<file path="src/rtl/keypad_scan_pkg.sv">
// Shared types and constants for the 4x4 keypad scanner.
package keypad_scan_pkg;

  localparam int unsigned ROWS = 4;
  localparam int unsigned COLS = 4;

  typedef enum logic [1:0] {
    ST_IDLE,
    ST_SETTLE,
    ST_SAMPLE,
    ST_UPDATE
  } scan_state_t;

  typedef struct packed {
    logic       press;
    logic [3:0] idx;
  } evt_code_t;

  // Active-low column drive pattern with only column c pulled low.
  function automatic logic [COLS-1:0] col_drive(input logic [1:0] c);
    return ~(COLS'(1) << c);
  endfunction

endpackage

</file>
<file path="src/rtl/keypad_evt_fifo.sv">
// Small event queue for key press/release codes; accepts push and pop together when full.
module keypad_evt_fifo
  import keypad_scan_pkg::*;
#(
  parameter int unsigned depth = 4
) (
  input  logic      clock,
  input  logic      reset,
  input  logic      push,
  input  evt_code_t push_data,
  input  logic      pop,
  output evt_code_t head,
  output logic      full,
  output logic      empty
);

  localparam int unsigned AW = (depth > 1) ? $clog2(depth) : 1;
  localparam int unsigned CW = AW + 1;

  evt_code_t     mem [depth];
  logic [AW-1:0] wr_ptr;
  logic [AW-1:0] rd_ptr;
  logic [CW-1:0] count;
  logic [CW-1:0] count_next_c;
  logic          do_pop_c;
  logic          do_push_c;

  // Accept decisions and next occupancy.
  always_comb begin
    do_pop_c     = pop && !empty;
    do_push_c    = push && (!full || do_pop_c);
    count_next_c = count;
    if (do_push_c && !do_pop_c) begin
      count_next_c = count + CW'(1);
    end else if (!do_push_c && do_pop_c) begin
      count_next_c = count - CW'(1);
    end
  end

  // Storage, pointers and registered full/empty flags.
  always_ff @(posedge clock) begin
    if (reset) begin
      wr_ptr <= '0;
      rd_ptr <= '0;
      count  <= '0;
      empty  <= 1'b1;
      full   <= 1'b0;
      for (int unsigned i = 0; i < depth; i++) begin
        mem[i] <= '0;
      end
    end else begin
      if (do_push_c) begin
        mem[wr_ptr] <= push_data;
        wr_ptr      <= wr_ptr + AW'(1);
      end
      if (do_pop_c) begin
        rd_ptr <= rd_ptr + AW'(1);
      end
      count <= count_next_c;
      empty <= (count_next_c == '0);
      full  <= (count_next_c == CW'(depth));
    end
  end

  assign head = mem[rd_ptr];

endmodule

</file>
<file path="src/rtl/keypad_scan_ctrl.sv">
// 4x4 keypad matrix scanner with per-key debounce and an event queue.
// Optional macro KEYPAD_SCAN_CTRL_RELEASE_EVT_EN: queue release events as well as presses.
module keypad_scan_ctrl
  import keypad_scan_pkg::*;
#(
  parameter int unsigned SettleCycles  = 4,
  parameter int unsigned DebounceScans = 3,
  parameter int unsigned FifoDepth     = 4
) (
  input  logic                 clock,
  input  logic                 reset,
  input  logic                 tick,
  input  logic [ROWS-1:0]      row_in,
  output logic [COLS-1:0]      col_out,
  output logic [ROWS*COLS-1:0] key_state,
  output logic                 evt_valid,
  input  logic                 evt_ready,
  output logic [4:0]           evt_code,
  output logic                 overflow
);

  localparam int unsigned KEYS = ROWS * COLS;
  localparam int unsigned DW   = 3;
  localparam int unsigned SW   = 4;

  scan_state_t   state;
  logic [1:0]    col_idx;
  logic [1:0]    row_idx;
  logic [SW-1:0] settle_cnt;
  logic [3:0]    row_cap;
  logic [3:0]    sync1;
  logic [3:0]    sync2;
  logic [DW-1:0] deb_cnt [KEYS];

  logic [3:0]    key_idx_c;
  logic          sample_c;
  logic          differ_c;
  logic [DW-1:0] cnt_inc_c;
  logic          toggle_c;
  logic          push_c;
  logic          pop_c;
  evt_code_t     push_data_c;
  evt_code_t     fifo_head;
  logic          fifo_full;
  logic          fifo_empty;

  // Two-flop synchronizer for the asynchronous row lines (idle high).
  always_ff @(posedge clock) begin
    if (reset) begin
      sync1 <= 4'hF;
      sync2 <= 4'hF;
    end else begin
      sync1 <= row_in;
      sync2 <= sync1;
    end
  end

  // Debounce decision for the key currently addressed in UPDATE.
  always_comb begin
    key_idx_c   = {col_idx, row_idx};
    sample_c    = row_cap[row_idx];
    differ_c    = (sample_c != key_state[key_idx_c]);
    cnt_inc_c   = deb_cnt[key_idx_c] + DW'(1);
    toggle_c    = (state == ST_UPDATE) && differ_c && (cnt_inc_c == DW'(DebounceScans));
`ifdef KEYPAD_SCAN_CTRL_RELEASE_EVT_EN
    push_c      = toggle_c;
`else
    push_c      = toggle_c && sample_c;
`endif
    push_data_c.press = sample_c;
    push_data_c.idx   = key_idx_c;
    pop_c       = evt_valid && evt_ready;
  end

  // Scan sequencer: settle each column, capture rows, then walk the four keys.
  always_ff @(posedge clock) begin
    if (reset) begin
      state      <= ST_IDLE;
      col_idx    <= 2'd0;
      row_idx    <= 2'd0;
      settle_cnt <= '0;
      row_cap    <= 4'h0;
      col_out    <= 4'hF;
      key_state  <= '0;
      for (int unsigned k = 0; k < KEYS; k++) begin
        deb_cnt[k] <= '0;
      end
    end else begin
      unique case (state)
        ST_IDLE: begin
          col_out <= 4'hF;
          if (tick) begin
            state      <= ST_SETTLE;
            col_idx    <= 2'd0;
            row_idx    <= 2'd0;
            settle_cnt <= '0;
            col_out    <= col_drive(2'd0);
          end
        end
        ST_SETTLE: begin
          if (settle_cnt == SW'(SettleCycles - 1)) begin
            state <= ST_SAMPLE;
          end else begin
            settle_cnt <= settle_cnt + SW'(1);
          end
        end
        ST_SAMPLE: begin
          row_cap <= ~sync2;
          row_idx <= 2'd0;
          state   <= ST_UPDATE;
        end
        ST_UPDATE: begin
          if (!differ_c) begin
            deb_cnt[key_idx_c] <= '0;
          end else if (toggle_c) begin
            deb_cnt[key_idx_c]   <= '0;
            key_state[key_idx_c] <= sample_c;
          end else begin
            deb_cnt[key_idx_c] <= cnt_inc_c;
          end
          row_idx <= row_idx + 2'd1;
          if (row_idx == 2'd3) begin
            if (col_idx == 2'd3) begin
              state   <= ST_IDLE;
              col_idx <= 2'd0;
              col_out <= 4'hF;
            end else begin
              state      <= ST_SETTLE;
              col_idx    <= col_idx + 2'd1;
              settle_cnt <= '0;
              col_out    <= col_drive(col_idx + 2'd1);
            end
          end
        end
        default: state <= ST_IDLE;
      endcase
    end
  end

  // Flag an event lost to a full queue that is not draining this cycle.
  always_ff @(posedge clock) begin
    if (reset) begin
      overflow <= 1'b0;
    end else begin
      overflow <= push_c && fifo_full && !pop_c;
    end
  end

  keypad_evt_fifo #(
    .depth(FifoDepth)
  ) u_evt_fifo (
    .clock    (clock),
    .reset    (reset),
    .push     (push_c),
    .push_data(push_data_c),
    .pop      (pop_c),
    .head     (fifo_head),
    .full     (fifo_full),
    .empty    (fifo_empty)
  );

  assign evt_valid = !fifo_empty;
  assign evt_code  = fifo_head;

endmodule

</file>
<file path="config.mk">
export PLATFORM = asap7
export DESIGN_NAME = keypad_scan_ctrl
export DESIGN_NICKNAME = d
export VERILOG_FILES = /design/src/rtl/keypad_scan_pkg.sv /design/src/rtl/keypad_evt_fifo.sv /design/src/rtl/keypad_scan_ctrl.sv
export SDC_FILE = /design/constraint.sdc
export NUM_CORES = 1
export LEC_CHECK = 0
export BUFFER_PORTS_ARGS = -buffer_cell BUFx2_ASAP7_75t_R
export CAP_MARGIN = 5
export CORE_ASPECT_RATIO = 0.75
export CORE_MARGIN = 1.5
export CORE_UTILIZATION = 47
export CORNER = TC
export DETAILED_ROUTE_END_ITERATION = 12
export GPL_TIMING_DRIVEN = 0
export PLACE_DENSITY_LB_ADDON = 0.08
export SKIP_CTS_REPAIR_TIMING = 1
export SLEW_MARGIN = 20
export SYNTH_ARGS = -nofsm -noshare
export SYNTH_HDL_FRONTEND = slang
export SYNTH_SLANG_ARGS = --single-unit
</file>
<file path="constraint.sdc">
# times in ps, capacitances in fF
create_clock -name clock -period 620 [get_ports clock]
set_input_delay 124 -clock clock [delete_from_list [all_inputs] [get_ports clock]]
set_output_delay 124 -clock clock [all_outputs]
set_load 2 [all_outputs]
</file>
After elaboration in Yosys (flattened, before gate mapping) --
Memory sizes are Yosys's and may differ from the RTL's. A register that Yosys moved wholly into a read port is not among the register bits. Cells that the tools add are included.
Cells by class: $add $sub $neg 8, $lt $le $gt $ge 3, eq/ne operators 14, shift-type cells 1, multiplexer cells 57, bitwise logic cells 4, reductions and logical operators 30
Operator list (count):
- 4-bit 2-to-1 mux | 7
- 1-bit 2-to-1 mux | 26
- 2-bit 2-to-1 mux | 9
- 16-bit bitwise mux | 1
- 3-bit 2-to-1 mux | 5
- 4-bit case mux with 3 select lines | 1
- 1-bit logical AND | 11
- 3-bit AND reduction | 3
- 2-bit by 1-bit adder with 2-bit output (second input constant) | 4
- 2-bit equality test (second input constant) | 4
- 2-bit != test (second input constant) | 4
- 4-bit inverter | 2
- 2-bit case mux with 4 select lines | 1
- 4-bit case mux with 2 select lines | 1
- 3-bit by 1-bit adder with 3-bit output (second input constant) | 2
- 2-bit case mux with 3 select lines | 1
- 3-bit nonzero test | 2
- 1-bit zero test | 5
- 4-bit by 5-bit less-than comparator with 1-bit output (second input constant) | 1
- 5-bit 2-to-1 mux | 1
- 5-bit AND reduction | 1
- 5-bit OR reduction | 1
- 4-bit by 1-bit adder with 4-bit output (second input constant) | 1
- 1-bit binary-select mux with 4-bit select | 1
- other kinds (20) | 22
Storage, ports and cells: bits in registers 52, RAM bits 68, input port bits 8, output and inout port bits 27, memories kept 2
Memory list:
- deb_cnt | words 16, width 3, rd ports 1, clocked after memory_dff 0, wr ports 16, line keypad_scan_ctrl.sv:33 | logic [DW-1:0] deb_cnt [KEYS];
- u_evt_fifo.mem | words 4, width 5, rd ports 1, clocked after memory_dff 1, wr ports 4, line keypad_evt_fifo.sv:20 | evt_code_t mem [depth];

Logic depth before layout (Yosys ltp) --
Gate-level depths: netlist of run 1.
word-level depth 14, depth in mapped cells 14, depth with buffers taken out 10

Hierarchy --
A second synthesis of run 1 with hierarchy kept.
Unflattened totals: cells, all modules 802, area total of the unflattened synthesis 98.794 um^2
Modules (own cells, without submodules):
- keypad_scan_ctrl | times used 1, cells an instance 628, area an instance 74.285 um^2, sequential area each 26.536 um^2
- keypad_evt_fifo | times used 1, cells an instance 174, area an instance 24.509 um^2, sequential area each 9.040 um^2

Worst setup path before layout of run 1 --
No wires, ideal clock.
path kind register to register, start point register row_idx[0], end point memory u_evt_fifo.mem[3][1] in the netlist's numbering, setup time 20.2 ps, arrival time 432.9 ps, data required time 599.8 ps, setup slack 166.9 ps, cell stages (with the launch flop) 13, buffers on the path 2, clock period less this slack 453.1 ps, cells stage by stage DFFHQNx1 INVx1 OA211x2 OR4x1 AND4x2 OR3x1 OR4x1 OR3x1 BUFx6f OR2x2 BUFx6f NAND2x1 OA211x2
RTL lines:
- start, declared | line keypad_scan_ctrl.sv:28 | logic [1:0] row_idx;
- start signal, assigned | line keypad_scan_ctrl.sv:121 | row_idx <= row_idx + 2'd1;
- end, declared | line keypad_evt_fifo.sv:20

==> impl_metrics.ini, run 1 <==
[status]
outcome = complete, no violations

[critical_path]
cp-end-kind = register
timing.rr.start = row_idx[0]$_SDFFE_PP0P_
crit_fanout = 10
crit_type = reg -> reg
reg2reg_to = u_evt_fifo.mem[3][2]$_DFFE_PP_
cp.arrival_ps = 582
reg2reg_setup_slack_ps = 107
reg2regPathDepth = 13
startpoint_type = register
crit_required_ps = 689

[finish]
final_common_cell = DFFHQNx1
fin_cells = 860
diodes = 0
drive_gt1_share_pct = 33.9
layout_common_cells = 122 x DFFHQNx1, 87 x BUFx2, 79 x INVx1, 71 x NAND2x1, 68 x OAI21x1
final_core_util_pct = 53.6
syn2layout_area_growth_pct = 10.7
layout.nets = 774

[grt]
grt_usage_pct = 8.50
overflow = 0
grt_pass1_wl_mm = 3.08
grt_pass1_vias = 5929
grt_max_degree = 17

[logic_synthesis]
syn_area_sq_um = 89.2
netlist.area_leader.share_pct = 39.9
synth_area_leaders = DFFHQNx1 40%, OAI21x1 8.9%, NAND2x1 7.0%, OA211x2 6.7%, OA21x2 6.2%
ys_seq_area_share_pct = 39.9
syn-mean-instance-area_sq_um = 0.125
syn-num-nets = 722
yosysTopAreaCell = DFFHQNx1
synthFlopType = DFFHQNx1
ys_async_sr_fraction_pct = 0
synth_warnings = 1
synth_cell_types = 29
netlist_instances = 714
ys_seq_elements = 122

[timing]
finalCritPeriodShare_pct = 82.8
fin_tns_setup_ps = 0
min_period_ps = 513
slew_headroom_pct = 71.0
finalSetupViolCount = 0
rsz0062_at_grt = false
max_freq_mhz = 1950
clock_skew_ps = 5.25
whs_ps = 43.3
slew_violations = 0
worst_pin_slew_ps = 92.8
hold_viol = 0

[floorplanning]
die_area_sq_um = 282
start_util_pct = 48.4
num_io_pins = 35
rows = 43
die_w_um = 18.9
core-area_sq_um = 184
die_h_um = 14.9

[hold_path]
min_to = sync2[2]$_SDFF_PP1_
hold_depth = 1
hold_class = reg -> reg
holdCritStartpoint = sync1[2]$_SDFF_PP1_

[cts]
clk_latency_ps = 83
cts_root_buf = BUFx4
h-tree-depth = 4
clkTransAtPathRegs_ps = 13
numCtsBuffers = 17
cts_tree = built
clock_path_buffers = 2
cts.sinks = 122

[routing]
drt_iter0_markers = 129
routed-via-count = 6595
wire_per_inst_um = 2.28
firstDrtPassIters = 4
antenna_left = 0
drt_wl_total_mm = 1.96
wl_m3_um = 866
wl_m4_um = 197
via_per_inst = 7.67
wl_m2_um = 864
drc_errors = 0

[placed_design]
hpwl_mm = 1.43
routabilityCongestion = 0.580
port_buffers = 33
placed_cells = 833

[power]
p_per_area_nw_per_um2 = 5210
leakage_uw = 0.105
ir_drop_uv = 2810

[job]
drv_cap = 0
cell usage after synthesis (3+ instances only):
cell / instances
OR4x1: 11
AND2x2: 14
OA21x2: 54
DFFHQNx1: 122
AO32x1: 3
NAND2x1: 71
BUFx6f: 3
AOI21x1: 4
BUFx2: 51
AND3x1: 27
AND4x1: 5
OAI21x1: 68
OR2x2: 14
INVx1: 79
NOR3x1: 3
OR3x1: 62
AO21x1: 27
NOR2x1: 27
BUFx3: 4
XNOR2x2: 4
OA211x2: 51
cell type report:
cell class	count	area (sq um)
timing repair buffer	33	2.41
clock inverter	1	0.0729
sequential	122	35.6
inverter	79	3.46
fill	968	85.6
clock buffer	26	4.55
buffer	59	4.77
tap	86	2.51
multi-input combinational	454	45.4
per-stage QoR:
stage	setup WS (ps)	area, sq um	total power, uW
CTS	113	98.7	516
detailed placement	111	94.1	286
global placement	113	94.1	285
floorplan	167	89.2	280
global route	93.3	98.7	525
finish	107	98.7	514
sequential cells by signal (all words and copies together) (netlist names), named ones only:
signal and count:
col_idx 2, col_out 4, deb_cnt 48, key_state 16, overflow 1, row_cap 4, row_idx 2, settle_cnt 4
state 2, sync1 4, sync2 4, u_evt_fifo.count 3, u_evt_fifo.empty 1, u_evt_fifo.full 1, u_evt_fifo.mem 20, u_evt_fifo.rd_ptr 2
u_evt_fifo.wr_ptr 2
worst max-delay path, stage by stage, from the launching register on:
cell      delay, ps
DFFHQNx1         69
INVx1            52
BUFx2            53
OA211x2          34
OA33x2           30
NAND3x1          10
OR3x1            37
OR4x1            61
OR3x1            40
BUFx6f           22
OR2x2            25
BUFx6f           22
NAND2x1          11
OA211x2          27
layer usage:
layer | global-route usage, % | up-vias | share of wire, %
M6 | 0 | 0 | 0
M2 | 22.1 | 3610 | 44
M3 | 15.3 | 421 | 44
M1 | - | 2521 | -
M4 | 2.57 | 43 | 10
M7 | 0 | - | 0
M5 | 1.57 | 0 | 1.4
logic make-up (layout without fill, tap and decap cells):
group	count (synthesis)	in the layout	share of synthesized area, %
simple gates	238	238	24.0
compound gates	210	210	25.8
buf+inv	138	198	9.22
flops	122	122	39.9
xor+xnor	6	6	1.08
how the worst max path moves through the flow:
stage,from,end,slack (ps),depth (start not counted)
floorplan,row_idx[0]$_SDFFE_PP0P_,u_evt_fifo.mem[3][1]$_DFFE_PP_,167,12
global placement,row_idx[0]$_SDFFE_PP0P_,u_evt_fifo.mem[3][3]$_DFFE_PP_,113,13
detailed placement,row_idx[0]$_SDFFE_PP0P_,u_evt_fifo.mem[3][1]$_DFFE_PP_,111,13
CTS,row_idx[0]$_SDFFE_PP0P_,u_evt_fifo.mem[3][2]$_DFFE_PP_,113,13
global route,row_idx[0]$_SDFFE_PP0P_,u_evt_fifo.mem[3][1]$_DFFE_PP_,93,13
finish,row_idx[0]$_SDFFE_PP0P_,u_evt_fifo.mem[3][2]$_DFFE_PP_,107,13
where the power goes:
part	internal, uW	switching (uW)	leakage, uW	total [uW]
Sequential	242	4.51	0.0267	247
Clock	147	88.7	0.00664	235
Combinational	15.0	17.2	0.0719	32.3
Power figures use the tool's default switching activity.
==> run 2: changes to the inputs <==
- clock period: 620 -> 460 ps (I/O delays scaled with it)
==> run 2 against run 1 <==
Against the previous run: the run now ends with negative setup slack unresolved; worst hold slack lost 12 ps; total power up 35%; critical path depth decreased by 2; clock power up 35%; combinational power increased by 37%; cell count up 0.93%; setup slack lost 110 ps; flip-flop and latch count did not move; highest routed layer is now M6.
==> impl_metrics.ini, run 2 (synthesized netlist as in run 1, its figures left out) <==
[status]
outcome = finished, violations left
violations = negative setup slack

[cts]
h-tree-depth = 4
clk_latency_ps = 83
numCtsBuffers = 17
cts_tree = built
clock_path_buffers = 2
cts.sinks = 122
clkTransAtPathRegs_ps = 14
cts_root_buf = BUFx4

[finish]
syn2layout_area_growth_pct = 12.5
layout_common_cells = 120 x DFFHQNx1, 79 x BUFx2, 75 x INVx1, 68 x OAI21x1, 67 x NAND2x1
reg.largest.list = deb_cnt: 48 flops, u_evt_fifo.mem: 20 flops, key_state: 16 flops
top_register = deb_cnt
layout.nets = 782
fin_cells = 868
diodes = 0
final_common_cell = DFFHQNx1
drive_gt1_share_pct = 36.2
largest_reg_flops = 48

[floorplanning]
rows = 43
start_util_pct = 48.4
die_h_um = 14.9
die_w_um = 18.9
die_area_sq_um = 282
num_io_pins = 35
core-area_sq_um = 184

[critical_path]
startpoint_type = register
reg2reg_setup_slack_ps = -7
cp-end-kind = register
reg2reg_to = u_evt_fifo.full$_SDFF_PP0_
crit_required_ps = 529
reg2regPathDepth = 11
timing.rr.start = row_idx[0]$_SDFFE_PP0P_
crit_type = reg -> reg
cp.arrival_ps = 536
crit_fanout = 10

[hold_path]
hold_depth = 2
holdCritStartpoint = row_in[0]
hold_class = in -> reg
min_to = sync1[0]$_SDFF_PP1_

[routing]
drt_wl_total_mm = 1.98
drc_errors = 0
firstDrtPassIters = 4
drt_iter0_markers = 153
antenna_left = 0
wire_per_inst_um = 2.28
via_per_inst = 7.59
routed-via-count = 6584

[power]
combPwrFrac_pct = 6.4
p_int_uw = 545
power_uw = 694
p_sw_uw = 149
p_clk_share_pct = 45.7
leakage_uw = 0.109
ir_drop_uv = 3650
seq_power_share_pct = 48.0
p_per_area_nw_per_um2 = 6910
switching_share_pct = 21.5

[timing]
worst_pin_slew_ps = 93.1
worst_slack_ps = -7.06
hold_viol = 0
rsz0062_at_grt = true
finalCritPeriodShare_pct = 102
min_period_ps = 467
max_freq_mhz = 2140
clock_skew_ps = 5.36
slew_violations = 0
slew_headroom_pct = 70.9
finalSetupViolCount = 6

[grt]
grt_usage_pct = 8.50
grtUsagem2_pct = 22.1
grt_pass1_wl_mm = 3.08
grt_max_degree = 17
overflow = 0
grt_pass1_vias = 5929
grt_util_m4_pct = 2.57
busiest_layer = M2
grt_util_m3_pct = 15.3

[placed_design]
routabilityCongestion = 0.580
placed_cells = 833
hpwl_mm = 1.43
port_buffers = 33

[job]
drv_cap = 0
-- run 2: worst max path at each step --
| stage | from | endpoint | slack (ps) | depth (start not counted) |
|---|---|---|---|---|
| CTS | row_idx[0]$_SDFFE_PP0P_ | u_evt_fifo.mem[3][2]$_DFFE_PP_ | -47 | 13 |
| finish | row_idx[0]$_SDFFE_PP0P_ | u_evt_fifo.full$_SDFF_PP0_ | -7 | 11 |
| global route | row_idx[0]$_SDFFE_PP0P_ | u_evt_fifo.full$_SDFF_PP0_ | -13 | 11 |
| floorplan | row_idx[0]$_SDFFE_PP0P_ | u_evt_fifo.mem[3][1]$_DFFE_PP_ | 7 | 12 |
| detailed placement | row_idx[0]$_SDFFE_PP0P_ | u_evt_fifo.mem[3][1]$_DFFE_PP_ | -49 | 13 |
| global placement | row_idx[0]$_SDFFE_PP0P_ | u_evt_fifo.mem[3][3]$_DFFE_PP_ | -47 | 13 |
-- run 2: final cells by class --
class	instances	area [sq um]
plain buffers	57	4.88
clock buffers	26	4.55
clock inverters	1	0.0729
fillers	970	84.0
inverters	79	3.54
multi-input cells	455	45.9
flip-flops and latches	122	35.6
well taps	86	2.51
repair buffers	42	3.28
-- run 2: metrics by stage --
| stage | TNS [ps] | utilization (%) | hold slack (ps) | setup slack (ps) | area (sq um) |
|---|---|---|---|---|---|
| after global placement | -876 | 51.1 | 46.4 | -46.8 | 94.1 |
| after global routing | -76.2 | 54.4 | 24.5 | -13.3 | 100 |
| after detailed placement | -1047 | 51.1 | 46.4 | -48.5 | 94.1 |
| after CTS | -1024 | 53.6 | 27.9 | -47.2 | 98.7 |
| final | -16.4 | 54.4 | 31.4 | -7.06 | 100 |
| after floorplan | 0 | - | 45.7 | 6.87 | 89.2 |
-- run 2: critical path: stages, from the launching register on --
cell      delay [ps]
DFFHQNx2          84
INVx4             25
BUFx3             35
OA211x2           31
OA33x2            31
NAND3x1           10
OR3x1             37
OR4x2             60
OR4x1             44
OA22x2            31
XOR2x2            35
AND3x1            24
-- run 2: metal layers --
| layer | share of wire (%) | wire, um |
|---|---|---|
| M7 | 0 | 0 |
| M6 | 0.051 | 1 |
| M5 | 1.5 | 29 |
| M4 | 9.8 | 193 |
| M3 | 44 | 875 |
| M2 | 44 | 877 |
-- run 2: power by group through the flow --
stage	logic, uW	clock network (uW)	registers (uW)
after floorplan	35.6	0	342
after global placement	42.6	0	341
after detailed placement	43.3	0	342
after CTS	43.4	319	333
after global routing	46.1	330	333
final	44.1	317	333
==> run 3: changes to the inputs <==
- ABC_AREA: not set -> 1
==> run 3 against run 2 <==
Against the previous run: the run now ends clean; cell count grew 4.8%; clock-buffer cell count shrank 1; clock power up 16%; synthesized area grew 4.7%; via count down 0.18%; critical endpoint is now key_state[3]$_SDFFE_PP0P_; largest cell class unchanged; largest power group is now the clock network; highest routed layer is now M5.
==> impl_metrics.ini, run 3 <==
[cts]
cts.sinks = 122
clkTransAtPathRegs_ps = 16
cts_tree = built
cts_root_buf = BUFx4
h-tree-depth = 4
clk_latency_ps = 85
numCtsBuffers = 17
clock_path_buffers = 2

[logic_synthesis]
ys_async_sr_fraction_pct = 0
netlist.area_leader.share_pct = 38.1
synthTopCellsByCount = 123 x INVx1, 122 x DFFHQNx1, 101 x NAND2x1
synthFlopType = DFFHQNx1
synth_warnings = 1
synth_area_leaders = DFFHQNx1 38%, NAND2x1 9.5%, NOR2x1 7.9%, INVx1 5.8%, AO32x1 4.2%
ys_seq_area_share_pct = 38.1
synth_fa_ha_area_share_pct = 0
synth_cell_types = 36
synth-xor-area-share_pct = 0.515
yosysTopAreaCell = DFFHQNx1
synth_compound_area_share_pct = 22.2
netlist_instances = 755
ys_seq_elements = 122
syn-mean-instance-area_sq_um = 0.124
syn_area_sq_um = 93.4
syn-num-nets = 763
synth-simple-area-share_pct = 29.2
synth_comb_area_leader = simple AND/OR/NAND/NOR gates
synth_most_common_cell = INVx1

[power]
p_int_uw = 687
combPwrFrac_pct = 29.3
p_clk_share_pct = 35.5
p_per_area_nw_per_um2 = 9920
seq_power_share_pct = 35.1
leakage_uw = 0.0965
ir_drop_uv = 4150
switching_share_pct = 33.5
p_sw_uw = 346

[hold_path]
min_to = sync1[3]$_SDFF_PP1_
hold_class = in -> reg
hold_depth = 2
holdCritStartpoint = row_in[3]

[critical_path]
cp_slowest_stage_delay_ps = 60
reg2reg_to = key_state[3]$_SDFFE_PP0P_
crit_fanout = 10
crit_required_ps = 535
crit_chain = BUFx12f -> INVx11 -> NAND2x2 -> OA22x2 -> NAND2x2 -> BUFx6f -> NAND3x1 -> AOI21x1 -> NAND2x1 -> INVx2 -> BUFx6f -> NAND2x1 -> NAND2x1 -> OA211x2
crit_type = reg -> reg
slowest_stage = DFFHQNx1
reg2regPathDepth = 14
timing.rr.start = row_idx[0]$_SDFFE_PP0P_
critPathMostFrequentCell = NAND2x1
cp-end-kind = register
reg2reg_setup_slack_ps = 18
startpoint_type = register
cp.arrival_ps = 518

[status]
outcome = complete, no violations

[placed_design]
port_buffers = 34
routabilityCongestion = 0.555
hpwl_mm = 1.53
post_dp_cell_area_sq_um = 98.4

[timing]
max_freq_mhz = 2260
slew_headroom_pct = 75.6
min_period_ps = 442
fin_tns_setup_ps = 0
finalCritPeriodShare_pct = 96.2
finalSetupViolCount = 0
worst_pin_slew_ps = 78.1
slew_violations = 0
whs_ps = 28.7
hold_viol = 0
rsz0062_at_grt = false
clock_skew_ps = 6.91

[routing]
drt_wl_total_mm = 2.05
firstDrtPassIters = 4
wire_per_inst_um = 2.25
via_per_inst = 7.22
drc_errors = 0
drt_iter0_markers = 146
routed-via-count = 6572
antenna_left = 0

[finish]
multi_input_comb_area_sq_um = 48.4
diodes = 0
seqCellArea_sq_um = 35.6
final_common_cell = INVx1
reg.largest.list = deb_cnt: 48 flops, u_evt_fifo.mem: 20 flops, key_state: 16 flops
fill_cells = 998
layout_common_cells = 123 x INVx1, 122 x DFFHQNx1, 101 x NAND2x1, 84 x NOR2x1, 54 x BUFx2
drive_gt1_share_pct = 23.2
layout.nets = 817
largest_reg_flops = 48
syn2layout_area_growth_pct = 11.5
top_register = deb_cnt
fin_area_sq_um = 104

[floorplanning]
die_area_sq_um = 293
start_util_pct = 48.4
die_h_um = 15.2
die_w_um = 19.3
core-area_sq_um = 193
rows = 44
num_io_pins = 35

[grt]
overflow = 0
grt_pass1_vias = 6036
grt_pass1_wl_mm = 3.18
grt_max_degree = 17
grt_usage_pct = 8.67

[job]
drv_cap = 0
## run 3: cell count changes after synthesis, moves of 27 or more
| cell | previous run | this run |
|---|---|---|
| AO32x1 | 3 | 34 |
| BUFx2 | 51 | 18 |
| INVx1 | 79 | 123 |
| NAND2x1 | 71 | 101 |
| NOR2x1 | 27 | 84 |
| OAI21x1 | 68 | 31 |
| OA21x2 | 54 | 5 |
| OA211x2 | 51 | 24 |
| OR3x1 | 62 | 8 |
## run 3: layout make-up
cell class,instances,share of cell area (%)
Tap cell,88,2.46
Timing Repair Buffer,35,2.46
Buffer,35,3.30
Sequential cell,122,34.2
Multi-Input combinational cell,469,46.5
Clock inverter,7,0.546
Inverter,129,5.69
Clock buffer,25,4.83
## run 3: worst max path at each step
stage                       startpoint                                 to  slack [ps]  cells past startpoint
2_1_floorplan  row_idx[0]$_SDFFE_PP0P_  u_evt_fifo.wr_ptr[1]$_SDFFE_PP0P_          62                     16
3_3_place_gp   row_idx[0]$_SDFFE_PP0P_  u_evt_fifo.wr_ptr[1]$_SDFFE_PP0P_          17                     14
3_5_place_dp   row_idx[0]$_SDFFE_PP0P_  u_evt_fifo.wr_ptr[1]$_SDFFE_PP0P_          12                     14
4_1_cts        row_idx[0]$_SDFFE_PP0P_  u_evt_fifo.wr_ptr[1]$_SDFFE_PP0P_          11                     14
5_1_grt        row_idx[0]$_SDFFE_PP0P_  u_evt_fifo.wr_ptr[1]$_SDFFE_PP0P_           2                     16
6_report       row_idx[0]$_SDFFE_PP0P_          key_state[3]$_SDFFE_PP0P_          18                     14
## run 3: power by group through the flow
stage	Sequential, uW	Clock (uW)	Combinational (uW)
floorplan	372	0	258
global placement	372	0	301
CTS	363	370	303
detailed placement	373	0	302
finish	363	367	303
global route	364	381	318
## run 3: metrics by stage
| stage | total power (uW) | util, % | setup slack, ps | instances |
|---|---|---|---|---|
| final | 1030 | 53.9 | 17.7 | 910 |
| after global placement | 673 | 51.0 | 16.7 | 877 |
| after global routing | 1060 | 53.9 | 2.22 | 910 |
| after detailed placement | 675 | 51.0 | 12.3 | 877 |
| after floorplan | 630 | - | 61.5 | 755 |
| after CTS | 1040 | 53.9 | 11.5 | 909 |
## run 3: worst max-delay path: cells and delay by family (launching register included)
| family | cells | cell delay, ps |
|---|---|---|
| AOI/OAI and AO/OA | 3 | 106 |
| DFF | 1 | 60 |
| and+or+nand+nor | 6 | 132 |
| buffers and inverters | 5 | 124 |
## run 3: metal layers
| metal | track usage (%) | vias to the layer above | wire length (um) |
|---|---|---|---|
| M2 | 22.3 | 3587 | 912 |
| M1 | - | 2575 | - |
| M7 | 0 | - | 0 |
| M4 | 2.80 | 54 | 185 |
| M6 | 0 | 0 | 0 |
| M3 | 15.4 | 356 | 902 |
| M5 | 1.97 | 0 | 47 |
## run 3: kinds of logic (layout without fill, tap and decap cells)
kind of cell,count (synthesis),count (layout)
and+or+nand+nor,283,283
AOI/OAI and AO/OA,183,183
DFF,122,122
buffers and inverters,164,231
xor gates and xnor gates,3,3
